File: config.mk
export PLATFORM = asap7
export DESIGN_NAME = cpu_control_sequencer_flat
export DESIGN_NICKNAME = d
export VERILOG_FILES = /design/src/rtl/cpu_ctrl_if.sv /design/src/rtl/cpu_control_sequencer.sv /design/src/flat_wrapper.sv
export SDC_FILE = /design/constraint.sdc
export NUM_CORES = 1
export LEC_CHECK = 0
export ABC_CLOCK_PERIOD_IN_PS = 200
export BUFFER_PORTS_ARGS = -buffer_cell BUFx2_ASAP7_75t_R
export CAP_MARGIN = 20
export CORE_MARGIN = 1
export CORE_UTILIZATION = 34
export CORNER = BC
export DETAILED_ROUTE_END_ITERATION = 8
export PLACE_DENSITY_LB_ADDON = 0.05
export RECOVER_POWER = 25
export SLEW_MARGIN = 20
export SYNTH_ARGS = -nofsm -noshare
export SYNTH_HDL_FRONTEND = slang
export SYNTH_SLANG_ARGS = --single-unit
File: constraint.sdc
# times in ps, capacitances in fF
create_clock -name Clock -period 200 [get_ports Clock]
set_clock_uncertainty 10 [all_clocks]
set_input_delay 40 -clock Clock [delete_from_list [all_inputs] [get_ports Clock]]
set_output_delay 40 -clock Clock [all_outputs]
set_load 2 [all_outputs]
File: src/rtl/cpu_ctrl_if.sv
// Control/status bundle between the hardwired sequencer and the
// ArithmeticLogicUnitSystem datapath.
interface cpu_ctrl_if;
  logic [15:0] IROut;
  logic [3:0]  ALU_FlagsOut;
  logic [1:0]  State;
  logic        Mem_CS;
  logic        Mem_WR;
  logic        IR_Write;
  logic        IR_LH;
  logic        ALU_WF;
  logic [4:0]  ALU_FunSel;
  logic [2:0]  RF_OutASel;
  logic [2:0]  RF_OutBSel;
  logic [2:0]  RF_FunSel;
  logic [3:0]  RF_RegSel;
  logic [3:0]  RF_ScrSel;
  logic [2:0]  ARF_RegSel;
  logic [1:0]  ARF_FunSel;
  logic [1:0]  ARF_OutCSel;
  logic [1:0]  ARF_OutDSel;
  logic [1:0]  MuxASel;
  logic [1:0]  MuxBSel;
  logic [1:0]  MuxCSel;
  logic        MuxDSel;
  logic        DR_E;
  logic [1:0]  DR_FunSel;

  modport master (
    input  IROut, ALU_FlagsOut,
    output State, Mem_CS, Mem_WR, IR_Write, IR_LH,
    output ALU_WF, ALU_FunSel,
    output RF_OutASel, RF_OutBSel, RF_FunSel, RF_RegSel, RF_ScrSel,
    output ARF_RegSel, ARF_FunSel, ARF_OutCSel, ARF_OutDSel,
    output MuxASel, MuxBSel, MuxCSel, MuxDSel,
    output DR_E, DR_FunSel
  );

  modport slave (
    output IROut, ALU_FlagsOut,
    input  State, Mem_CS, Mem_WR, IR_Write, IR_LH,
    input  ALU_WF, ALU_FunSel,
    input  RF_OutASel, RF_OutBSel, RF_FunSel, RF_RegSel, RF_ScrSel,
    input  ARF_RegSel, ARF_FunSel, ARF_OutCSel, ARF_OutDSel,
    input  MuxASel, MuxBSel, MuxCSel, MuxDSel,
    input  DR_E, DR_FunSel
  );
endinterface

File: src/rtl/cpu_control_sequencer.sv
// Hardwired FETCH_L/FETCH_H/EXEC sequencer for the 6-opcode subset
// (BRA, BNE, MOVL, ADD, STB, HLT); outputs decode from state and IR.
module cpu_control_sequencer (
  input  logic        Clock,
  input  logic        Reset,
  cpu_ctrl_if.master  bus
);

  typedef enum logic [1:0] {
    FETCH_L = 2'b00,
    FETCH_H = 2'b01,
    EXEC    = 2'b10,
    HALT    = 2'b11
  } state_e;

  state_e state_q, state_d;

  logic [5:0] opcode;
  logic [3:0] rd_oh;
  logic       unused_bits;

  assign opcode      = bus.IROut[15:10];
  assign rd_oh       = 4'b0001 << bus.IROut[9:8];
  assign unused_bits = ^{bus.IROut[7:6], bus.IROut[1:0],
                         bus.ALU_FlagsOut[2:0]};
  assign bus.State   = state_q;

  always_comb begin
    state_d         = state_q;
    bus.Mem_CS      = 1'b1;
    bus.Mem_WR      = 1'b0;
    bus.IR_Write    = 1'b0;
    bus.IR_LH       = 1'b0;
    bus.ALU_WF      = 1'b0;
    bus.ALU_FunSel  = 5'b0;
    bus.RF_OutASel  = 3'b0;
    bus.RF_OutBSel  = 3'b0;
    bus.RF_FunSel   = 3'b0;
    bus.RF_RegSel   = 4'b0;
    bus.RF_ScrSel   = 4'b0;
    bus.ARF_RegSel  = 3'b0;
    bus.ARF_FunSel  = 2'b0;
    bus.ARF_OutCSel = 2'b0;
    bus.ARF_OutDSel = 2'b0;
    bus.MuxASel     = 2'b0;
    bus.MuxBSel     = 2'b0;
    bus.MuxCSel     = 2'b0;
    bus.MuxDSel     = 1'b0;
    bus.DR_E        = 1'b0;
    bus.DR_FunSel   = 2'b0;
    // Outputs stay idle for as long as reset is held, even mid-instruction.
    if (Reset) begin
      unique case (state_q)
        FETCH_L, FETCH_H: begin
          bus.Mem_CS     = 1'b0;
          bus.IR_Write   = 1'b1;
          bus.IR_LH      = (state_q == FETCH_H);
          bus.ARF_RegSel = 3'b100;
          bus.ARF_FunSel = 2'b01;
          state_d = (state_q == FETCH_L) ? FETCH_H : EXEC;
        end
        EXEC: begin
          state_d = FETCH_L;
          case (opcode)
            6'h00: begin
              bus.MuxBSel    = 2'b11;
              bus.ARF_RegSel = 3'b100;
              bus.ARF_FunSel = 2'b10;
            end
            6'h01: begin
              if (!bus.ALU_FlagsOut[3]) begin
                bus.MuxBSel    = 2'b11;
                bus.ARF_RegSel = 3'b100;
                bus.ARF_FunSel = 2'b10;
              end
            end
            6'h02: begin
              bus.MuxASel   = 2'b11;
              bus.RF_FunSel = 3'b010;
              bus.RF_RegSel = rd_oh;
            end
            6'h03: begin
              bus.RF_OutASel = {1'b0, bus.IROut[5:4]};
              bus.RF_OutBSel = {1'b0, bus.IROut[3:2]};
              bus.ALU_FunSel = 5'b10100;
              bus.ALU_WF     = 1'b1;
              bus.RF_FunSel  = 3'b010;
              bus.RF_RegSel  = rd_oh;
            end
            6'h04: begin
              bus.RF_OutASel  = {1'b0, bus.IROut[9:8]};
              bus.ALU_FunSel  = 5'b10000;
              bus.ARF_OutDSel = 2'b10;
              bus.Mem_CS      = 1'b0;
              bus.Mem_WR      = 1'b1;
            end
            6'h05: state_d = HALT;
            default: ;
          endcase
        end
        HALT: ;
      endcase
    end
  end

  always_ff @(posedge Clock or negedge Reset) begin
    if (!Reset) begin
      state_q <= FETCH_L;
    end else begin
      state_q <= state_d;
    end
  end

endmodule

File: src/flat_wrapper.sv
// flat-port wrapper written by rule: the top's interface ports become plain ports
module cpu_control_sequencer_flat 
  (Clock, Reset, bus_IROut, bus_ALU_FlagsOut, bus_State, bus_Mem_CS, bus_Mem_WR, bus_IR_Write, bus_IR_LH, bus_ALU_WF, bus_ALU_FunSel, bus_RF_OutASel, bus_RF_OutBSel, bus_RF_FunSel, bus_RF_RegSel, bus_RF_ScrSel, bus_ARF_RegSel, bus_ARF_FunSel, bus_ARF_OutCSel, bus_ARF_OutDSel, bus_MuxASel, bus_MuxBSel, bus_MuxCSel, bus_MuxDSel, bus_DR_E, bus_DR_FunSel);
  cpu_ctrl_if bus_i ();
  input  logic Clock;
  input  logic Reset;
  input wire logic [$bits(bus_i.IROut)-1:0] bus_IROut;
  input wire logic [$bits(bus_i.ALU_FlagsOut)-1:0] bus_ALU_FlagsOut;
  output wire logic [$bits(bus_i.State)-1:0] bus_State;
  output wire logic [$bits(bus_i.Mem_CS)-1:0] bus_Mem_CS;
  output wire logic [$bits(bus_i.Mem_WR)-1:0] bus_Mem_WR;
  output wire logic [$bits(bus_i.IR_Write)-1:0] bus_IR_Write;
  output wire logic [$bits(bus_i.IR_LH)-1:0] bus_IR_LH;
  output wire logic [$bits(bus_i.ALU_WF)-1:0] bus_ALU_WF;
  output wire logic [$bits(bus_i.ALU_FunSel)-1:0] bus_ALU_FunSel;
  output wire logic [$bits(bus_i.RF_OutASel)-1:0] bus_RF_OutASel;
  output wire logic [$bits(bus_i.RF_OutBSel)-1:0] bus_RF_OutBSel;
  output wire logic [$bits(bus_i.RF_FunSel)-1:0] bus_RF_FunSel;
  output wire logic [$bits(bus_i.RF_RegSel)-1:0] bus_RF_RegSel;
  output wire logic [$bits(bus_i.RF_ScrSel)-1:0] bus_RF_ScrSel;
  output wire logic [$bits(bus_i.ARF_RegSel)-1:0] bus_ARF_RegSel;
  output wire logic [$bits(bus_i.ARF_FunSel)-1:0] bus_ARF_FunSel;
  output wire logic [$bits(bus_i.ARF_OutCSel)-1:0] bus_ARF_OutCSel;
  output wire logic [$bits(bus_i.ARF_OutDSel)-1:0] bus_ARF_OutDSel;
  output wire logic [$bits(bus_i.MuxASel)-1:0] bus_MuxASel;
  output wire logic [$bits(bus_i.MuxBSel)-1:0] bus_MuxBSel;
  output wire logic [$bits(bus_i.MuxCSel)-1:0] bus_MuxCSel;
  output wire logic [$bits(bus_i.MuxDSel)-1:0] bus_MuxDSel;
  output wire logic [$bits(bus_i.DR_E)-1:0] bus_DR_E;
  output wire logic [$bits(bus_i.DR_FunSel)-1:0] bus_DR_FunSel;
  assign bus_i.IROut = bus_IROut;
  assign bus_i.ALU_FlagsOut = bus_ALU_FlagsOut;
  assign bus_State = bus_i.State;
  assign bus_Mem_CS = bus_i.Mem_CS;
  assign bus_Mem_WR = bus_i.Mem_WR;
  assign bus_IR_Write = bus_i.IR_Write;
  assign bus_IR_LH = bus_i.IR_LH;
  assign bus_ALU_WF = bus_i.ALU_WF;
  assign bus_ALU_FunSel = bus_i.ALU_FunSel;
  assign bus_RF_OutASel = bus_i.RF_OutASel;
  assign bus_RF_OutBSel = bus_i.RF_OutBSel;
  assign bus_RF_FunSel = bus_i.RF_FunSel;
  assign bus_RF_RegSel = bus_i.RF_RegSel;
  assign bus_RF_ScrSel = bus_i.RF_ScrSel;
  assign bus_ARF_RegSel = bus_i.ARF_RegSel;
  assign bus_ARF_FunSel = bus_i.ARF_FunSel;
  assign bus_ARF_OutCSel = bus_i.ARF_OutCSel;
  assign bus_ARF_OutDSel = bus_i.ARF_OutDSel;
  assign bus_MuxASel = bus_i.MuxASel;
  assign bus_MuxBSel = bus_i.MuxBSel;
  assign bus_MuxCSel = bus_i.MuxCSel;
  assign bus_MuxDSel = bus_i.MuxDSel;
  assign bus_DR_E = bus_i.DR_E;
  assign bus_DR_FunSel = bus_i.DR_FunSel;
  cpu_control_sequencer u_core (.Clock(Clock), .Reset(Reset), .bus(bus_i));
endmodule
File: asap7_excerpts/config.mk
# Some lines of asap7/config.mk
# A value set with ?= is a default, which the design's own settings replace.
export DONT_USE_CELLS          = *x1p*_ASAP7* *xp*_ASAP7*
export DONT_USE_CELLS          += SDF* ICG*
export PLACE_DENSITY ?= 0.60
export MIN_ROUTING_LAYER       ?= M2
export MIN_CLK_ROUTING_LAYER   ?= M4
export MAX_ROUTING_LAYER       ?= M7
File: asap7_excerpts/tech.lef
# Some lines of asap7/lef/asap7_tech_1x_201209.lef
LAYER M2
  TYPE ROUTING ;
  DIRECTION HORIZONTAL ;
  WIDTH 0.018 ;
  PITCH 0.045 0.036 ;
END M2
LAYER M3
  TYPE ROUTING ;
  DIRECTION VERTICAL ;
  PITCH 0.036 ;
  WIDTH 0.018 ;
END M3
LAYER M4
  TYPE ROUTING ;
  DIRECTION HORIZONTAL ;
  PITCH 0.048 ;
  WIDTH 0.024 ;
END M4
LAYER M5
  TYPE ROUTING ;
  DIRECTION VERTICAL ;
  PITCH 0.048 ;
  WIDTH 0.024 ;
END M5
LAYER M6
  TYPE ROUTING ;
  DIRECTION HORIZONTAL ;
  PITCH 0.064 ;
  WIDTH 0.032 ;
END M6
LAYER M7
  TYPE ROUTING ;
  DIRECTION VERTICAL ;
  PITCH 0.064 ;
  WIDTH 0.032 ;
  TYPE ROUTING ;
  DIRECTION VERTICAL ;
END M7
# Some lines of asap7/lef/asap7sc7p5t_28_R_1x_220121a.lef
SITE asap7sc7p5t
  CLASS CORE ;
  SIZE 0.054 BY 0.270 ;
END asap7sc7p5t
File: asap7_excerpts/setRC.tcl
# Some lines of asap7/setRC.tcl
# Resistance in kohm and capacitance in fF, per um of wire. Final timing uses extracted values instead.
set_layer_rc -layer M2 -resistance 4.62311E-02 -capacitance 1.84542E-01
set_layer_rc -layer M3 -resistance 3.63251E-02 -capacitance 1.53955E-01
set_layer_rc -layer M4 -resistance 2.03083E-02 -capacitance 1.89434E-01
set_layer_rc -layer M5 -resistance 1.93005E-02 -capacitance 1.71593E-01
set_layer_rc -layer M6 -resistance 1.18619E-02 -capacitance 1.76146E-01
set_layer_rc -layer M7 -resistance 1.25311E-02 -capacitance 1.47030E-01
set_wire_rc -signal -resistance 3.23151E-02 -capacitance 1.73323E-01
set_wire_rc -clock -resistance 5.13971E-02 -capacitance 1.44549E-01
File: asap7_excerpts/cells.lib
/* Parts of the Liberty data used for synthesis and timing (excerpt, values as in the source).
   Cells: for some kinds of gate, the type with the most total area after synthesis. It also covers
   part of the worst setup path after layout. Delay tables are given for some arcs of that path, cut
   to the rows and columns near its slews and loads. Further tables are examples, with their first
   few index points only. All files have the units and conditions of the first. Everything else is
   left out. */
/* asap7/lib/NLDM/asap7sc7p5t_INVBUF_RVT_FF_nldm_220122.lib.gz */
library (asap7sc7p5t_INVBUF_RVT_FF_nldm_211120) {
  delay_model : table_lookup;
  capacitive_load_unit (1,ff);
  leakage_power_unit : "1pW";
  time_unit : "1ps";
  voltage_unit : "1V";
  nom_temperature : 0;
  nom_voltage : 0.77;
  operating_conditions (PVT_0P77V_0C) {
    process : 1;
    temperature : 0;
    voltage : 0.77;
  }
  lu_table_template (delay_template_7x7_x1) {
    variable_1 : input_net_transition;
    variable_2 : total_output_net_capacitance;
  }
  power_lut_template (power_template_7x7_x1) {
    variable_1 : input_transition_time;
    variable_2 : total_output_net_capacitance;
  }
  cell (BUFx2_ASAP7_75t_R) {
    area : 0.0729;
    leakage_power () {
      value : 86.9786;
    }
    pin (Y) {
      direction : output;
      function : "A";
      internal_power () {
        related_pin : "A";
        rise_power (power_template_7x7_x1) {
          index_1 ("5, 10");
          index_2 ("1.44, 2.88, 5.76");
          values ( \
            "0.225307, 0.235589, 0.246502", \
            "0.218563, 0.227516, 0.237905" \
          );
        }
      }
    }
    pin (A) {
      direction : input;
      capacitance : 0.577042;
      rise_capacitance : 0.577042;
      fall_capacitance : 0.576706;
    }
  }
  cell (BUFx3_ASAP7_75t_R) {
    area : 0.08748;
    pin (Y) {
      direction : output;
      function : "A";
      timing () {
        related_pin : "A";
        timing_sense : positive_unate;
        timing_type : combinational;
        cell_rise (delay_template_7x7_x1) {
          index_1 ("10, 20");
          index_2 ("1.44, 2.88");
          values ( \
            "13.1278, 14.7776", \
            "15.8255, 17.495" \
          );
        }
      }
    }
    pin (A) {
      direction : input;
      capacitance : 0.693513;
      rise_capacitance : 0.693366;
      fall_capacitance : 0.693513;
    }
  }
  cell (INVx1_ASAP7_75t_R) {
    area : 0.04374;
    leakage_power () {
      value : 32.6162;
    }
    pin (Y) {
      direction : output;
      function : "!A";
    }
    pin (A) {
      direction : input;
      capacitance : 0.683716;
      rise_capacitance : 0.683678;
      fall_capacitance : 0.683716;
    }
  }
}
/* asap7/lib/NLDM/asap7sc7p5t_SIMPLE_RVT_FF_nldm_211120.lib.gz */
library (asap7sc7p5t_SIMPLE_RVT_FF_nldm_250407) {
  lu_table_template (delay_template_7x7) {
    variable_1 : input_net_transition;
    variable_2 : total_output_net_capacitance;
  }
  cell (AND3x1_ASAP7_75t_R) {
    area : 0.08748;
    cell_leakage_power : 64.4823;
    leakage_power () {
      value : 64.4823;
    }
    pin (Y) {
      direction : output;
      function : "(A * B * C)";
    }
    pin (A) {
      direction : input;
      capacitance : 0.653322;
      rise_capacitance : 0.652422;
      fall_capacitance : 0.653322;
    }
    pin (B) {
      direction : input;
      capacitance : 0.612447;
      rise_capacitance : 0.612447;
      fall_capacitance : 0.601276;
    }
    pin (C) {
      direction : input;
      capacitance : 0.645417;
      rise_capacitance : 0.645417;
      fall_capacitance : 0.633478;
    }
  }
  cell (NAND2x1_ASAP7_75t_R) {
    area : 0.08748;
    pin (Y) {
      direction : output;
      function : "(!A) + (!B)";
      timing () {
        related_pin : "A";
        timing_sense : negative_unate;
        timing_type : combinational;
        cell_rise (delay_template_7x7) {
          index_1 ("10, 20, 40, 80");
          index_2 ("0.72, 1.44");
          values ( \
            "9.39398, 11.4082", \
            "12.2943, 14.6909", \
            "16.4925, 19.5726", \
            "22.6271, 26.6672" \
          );
        }
      }
    }
    pin (A) {
      direction : input;
      capacitance : 1.07898;
      rise_capacitance : 1.07898;
      fall_capacitance : 1.04531;
    }
    pin (B) {
      direction : input;
      capacitance : 1.08055;
      rise_capacitance : 1.07894;
      fall_capacitance : 1.08055;
    }
  }
  cell (OR2x2_ASAP7_75t_R) {
    area : 0.08748;
    pin (Y) {
      direction : output;
      function : "(A) + (B)";
      timing () {
        related_pin : "A";
        timing_sense : positive_unate;
        timing_type : combinational;
        cell_fall (delay_template_7x7) {
          index_1 ("20, 40");
          index_2 ("1.44, 2.88, 5.76");
          values ( \
            "20.041, 22.4971, 26.5933", \
            "23.4809, 26.0188, 30.2268" \
          );
        }
      }
    }
    pin (A) {
      direction : input;
      capacitance : 0.574119;
      rise_capacitance : 0.561511;
      fall_capacitance : 0.574119;
    }
    pin (B) {
      direction : input;
      capacitance : 0.572042;
      rise_capacitance : 0.572042;
      fall_capacitance : 0.571471;
    }
  }
  cell (OR5x2_ASAP7_75t_R) {
    area : 0.13122;
    pin (Y) {
      direction : output;
      function : "(A) + (B) + (C) + (D) + (E)";
      timing () {
        related_pin : "A";
        timing_sense : positive_unate;
        timing_type : combinational;
        cell_fall (delay_template_7x7) {
          index_1 ("5, 10");
          index_2 ("2.88, 5.76");
          values ( \
            "35.7266, 41.4557", \
            "36.7561, 42.4899" \
          );
        }
      }
    }
    pin (A) {
      direction : input;
      capacitance : 0.567263;
      rise_capacitance : 0.567263;
      fall_capacitance : 0.565762;
    }
    pin (B) {
      direction : input;
      capacitance : 0.522543;
      rise_capacitance : 0.511176;
      fall_capacitance : 0.522543;
    }
    pin (C) {
      direction : input;
      capacitance : 0.520554;
      rise_capacitance : 0.508496;
      fall_capacitance : 0.520554;
    }
    pin (D) {
      direction : input;
      capacitance : 0.52043;
      rise_capacitance : 0.507623;
      fall_capacitance : 0.52043;
    }
    pin (E) {
      direction : input;
      capacitance : 0.562403;
      rise_capacitance : 0.54886;
      fall_capacitance : 0.562403;
    }
  }
}
/* asap7/lib/NLDM/asap7sc7p5t_SEQ_RVT_FF_nldm_220123.lib */
library (asap7sc7p5t_SEQ_RVT_FF_nldm_220123) {
  lu_table_template (delay_template_7x7) {
    variable_1 : input_net_transition;
    variable_2 : total_output_net_capacitance;
  }
  power_lut_template (passive_power_template_7x1) {
    variable_1 : input_transition_time;
  }
  cell (DFFASRHQNx1_ASAP7_75t_R) {
    area : 0.37908;
    leakage_power () {
      value : 190.671;
    }
    pin (QN) {
      direction : output;
      function : "IQN";
      timing () {
        related_pin : "CLK";
        timing_sense : non_unate;
        timing_type : rising_edge;
        cell_fall (delay_template_7x7) {
          index_1 ("5, 10");
          index_2 ("2.88, 5.76");
          values ( \
            "46.7566, 56.3899", \
            "48.2945, 57.9249" \
          );
        }
      }
    }
    pin (CLK) {
      direction : input;
      capacitance : 0.503152;
      rise_capacitance : 0.503152;
      fall_capacitance : 0.502958;
      internal_power () {
        when : "(!D * !RESETN * !SETN * !QN)";
        rise_power (passive_power_template_7x1) {
          index_1 ("5, 10, 20");
          values ( \
            "0.3345, 0.32966, 0.324972" \
          );
        }
      }
    }
    pin (D) {
      direction : input;
      capacitance : 0.623429;
      rise_capacitance : 0.623429;
      fall_capacitance : 0.620511;
    }
    pin (RESETN) {
      direction : input;
      capacitance : 0.802909;
      rise_capacitance : 0.802909;
      fall_capacitance : 0.800303;
    }
    pin (SETN) {
      direction : input;
      capacitance : 1.16446;
      rise_capacitance : 1.16211;
      fall_capacitance : 1.16446;
    }
    ff (IQN,IQNN) {
      clear : "!SETN";
      clocked_on : "CLK";
      next_state : "!D";
      preset : "!RESETN";
    }
  }
}
# Cells and area after synthesis, for the excerpt's cell types

Instances and area:

| cell                          | number | total area (µm²) |
|---|---|---|
| BUFx2                         | 28     | 2.041 |
| DFFASRHQNx1                   | 2      | 0.758 |
| AND3x1                        | 6      | 0.525 |
| INVx1                         | 12     | 0.525 |
| NAND2x1                       | 4      | 0.350 |
| BUFx3                         | 1      | 0.087 |
| OR2x2                         | 1      | 0.087 |
| types not in the excerpt (15) | 24     | 2.756 |
| total                         | 78     | 7.130 |

# Slew, load and delay along the final worst setup path

Extracted parasitics: loads include the wires, and delays are computed at the effective capacitance, not at the whole load.

Path type: reg2out
Launch clock arrival: 23.9 ps

Arcs:

| cell        | arc     | transitions | wire delay to the input (ps) | input slew (ps) | load capacitance (fF) | arc delay (ps) | arrival at the output (ps) |
|---|---|---|---|---|---|---|---|
| DFFASRHQNx1 | CLK->QN | rise->fall  | 0.0                          | 5.4             | 2.94                  | 47.0           | 70.9 |
| OR2x2       | A->Y    | fall->fall  | 0.3                          | 27.5            | 1.36                  | 21.2           | 92.3 |
| OR5x2       | A->Y    | fall->fall  | 0.1                          | 8.1             | 5.29                  | 40.9           | 133.3 |
| NAND2x1     | A->Y    | fall->rise  | 0.3                          | 25.3            | 0.71                  | 13.3           | 146.9 |
| BUFx3       | A->Y    | rise->rise  | 0.0                          | 13.6            | 2.17                  | 14.8           | 161.8 |

Arrival time: 162.0 ps
Data required time: 150.0 ps
Path slack: -12.0 ps

==> impl_metrics.toml <==
[worst_setup_path]
crit_type = "reg -> out"
reg2reg_from = "u_core.bus.State[1]"
end_kind = "output pin"
start_kind = "flip-flop"
crit_fanout = 4
r2r_cells = 4
regToRegEndpoint = "u_core.bus.State[0]"
worstPathRequired_ps = 150
worst-endpoint-arrival_ps = 162
r2r_setup_slack_ps = 64

[global_routing]
gr-usage-all-layers_pct = 4.846
grt_max_degree = 9
overflow = 0
grt_pass1_wl_um = 274
grt_pass1_vias = 729

[clock_tree]
clk_pin_slew_ps = 5
cts_made_buffers = 3
cts_tree = "done"
clk_latency_ps = 24
clock_sinks = 2
cts_buffer_depth = 2
clock-root-buffer = "BUFx2"
cts_hold_buffers = 0
h-tree-depth = 1

[sta]
rsz0062_at_grt = "true"
fin_crit_sh_pct = 106.0
hold_viol = 0
worst_slack_ps = -12.05
timing.fmax_ghz = 4.716
slew_viol_final = 0
finalSetupViolations = 13
fin_hold_ws_ps = 18.12
max-slew-margin-rel_pct = 90.38
tightest_slew_ps = 30.77
fin_crit_ps = 212.0

[floorplan]
dieArea_um2 = 43.28
initial_core_util_pct = 36.38
core_region_area_um2 = 19.60
fp-row-count = 16
die_h_um = 6.579
io_pins = 70
die_w_um = 6.579

[logic_synthesis]
ys_seq_elements = 2
yosysTopAreaCell = "BUFx2"
synth-seq-area-share_pct = 10.63
yosys-top-cells-area = "BUFx2, DFFASRHQNx1, AND3x1, INVx1, AND2x2"
synth_area_um2 = 7.130
yosysUniqueCellTypes = 22
avgSynthCellArea_um2 = 0.09141
synth_top_area_share_pct = 28.63
netlist_instances = 78
ys_warn_count = 1

[cells_and_area]
multi_input_area_um2 = 3.645
antenna_cells = 0
area_delta_synth_final_pct = 53.98
largest_reg_flops = 2
fin_area_um2 = 10.98
seq_area_um2 = 0.7582
fin_nets = 146
fillers = 133
drive_gt1_share_pct = 50.00

[power_and_ir_drop]
ir_worst_vdd_mv = 3.385
p_leak_nw = 6.079
p_per_area_nw_per_um2 = 15530

[drt]
wl_per_cell_um = 1.195
vias = 700
via_per_inst = 4.545
wirelength_um = 184
first_pass_iters = 2
first_iter_violations = 9
drc = 0
detail-route-antenna-nets = 0

[run_status]
status = "complete, but fails checks"
violations = "negative setup slack"

[place]
gp_congestion = 0.4793
dp_slack_ps = -18.84
portBuffers = 40
placed_area_um2 = 10.35
dp_hpwl_um = 166.2

[run]
drv_cap = 0

[hold_path]
min_path_type = "in -> async"
==> area by class of cell <==
cell class	instances	area share (%)
inverter	12	4.914
tap	32	8.499
tie	24	9.562
clock buffer	3	1.992
multi-input combinational	33	33.20
sequential	2	6.906
timing repair buffer	48	34.93
==> critical path, cell delays in order (launching register included) <==
cell	delay [ps]
DFFASRHQNx1	47
OR2x2	21
OR5x2	41
NAND2x1	13
BUFx3	15
==> metal layers <==
metal  wire length (um)  vias to the layer above  track usage (%)  part of all wire (%)
M5                   25                        0            3.854                    14
M3                   64                       65            7.485                    35
M7                    0                        -                0                     0
M6                    0                        0                0                     0
M4                   33                       35            4.158                    18
M1                    -                      289                -                     -
M2                   61                      311            8.987                    33
==> synth_stat cells <==
cell	number
OR2x2	1
INVx1	12
TIELOx1	1
AND2x2	4
OAI21x1	2
TIEHIx1	1
DFFASRHQNx1	2
OA211x2	1
AND3x1	6
AOI211x1	1
NOR2x1	3
BUFx3	1
OAI22x1	2
NAND2x1	4
OR5x1	2
OR4x1	2
OR3x1	1
NOR3x1	1
AND5x2	1
AO22x1	1
BUFx2	28
OR3x4	1
==> power breakdown <==
part | internal [mW] | leakage (nW) | switching, mW
Sequential | 0.0253 | 0.236 | 0.00699
Clock | 0.0196 | 0.130 | 0.00830
Combinational | 0.0533 | 5.71 | 0.0571
==> worst max path at each step <==
stage | from | to | slack (ps)
2_1_floorplan | bus_IROut[15] | bus_ALU_FunSel[2] | 4
3_3_place_gp | bus_IROut[15] | bus_RF_OutASel[0] | -19
3_5_place_dp | bus_IROut[15] | bus_RF_OutASel[1] | -19
4_1_cts | u_core.bus.State[0] | bus_ALU_FunSel[4] | -16
5_1_grt | u_core.bus.State[1] | bus_ALU_FunSel[4] | -17
6_report | u_core.bus.State[1] | bus_ALU_FunSel[4] | -12
==> logic make-up after synthesis <==
family                 synth area share [%]
other                                 1.227
and+or+nand+nor                       37.63
DFF                                   10.63
buffers and inverters                 37.22
AOI/OAI and AO/OA                     13.29
==> stage by stage <==
| stage | power, mW | TNS [ps] | utilization, % | std cells |
|---|---|---|---|---|
| floorplan | 0.1025 | 0 | - | 100 |
| global placement | 0.1352 | -85.80 | 52.83 | 149 |
| detailed placement | 0.1354 | -90.52 | 52.83 | 149 |
| CTS | 0.1641 | -137.4 | 54.76 | 153 |
| global route | 0.1782 | -201.0 | 56.03 | 154 |
| finish | 0.1705 | -114.9 | 56.03 | 154 |
==> cells in the final DEF (no fill, tap or decap) <==
master,count
AO22x1,1
OAI21x1,2
TIELOx1,22
NOR2x1,3
BUFx6f,1
OR3x4,1
INVx1,11
OR5x2,1
DFFASRHQNx1,2
OA211x2,1
OR3x1,1
AND3x1,6
OAI22x1,2
INVx2,1
BUFx3,18
AND5x2,1
OR2x2,1
TIEHIx1,2
OR4x1,2
NOR3x1,1
AOI211x1,1
AND2x2,4
BUFx2,32
OR5x1,1
NAND2x1,4
==> timing repair <==
item                                    CTS  global route
setup buffers                             1             1
endpoints found under the setup margin   19            17
pin swaps                                 4             3
resized for setup                         5            10
cloned                                    0             0
No activity file was read; power rests on OpenSTA's default activity.
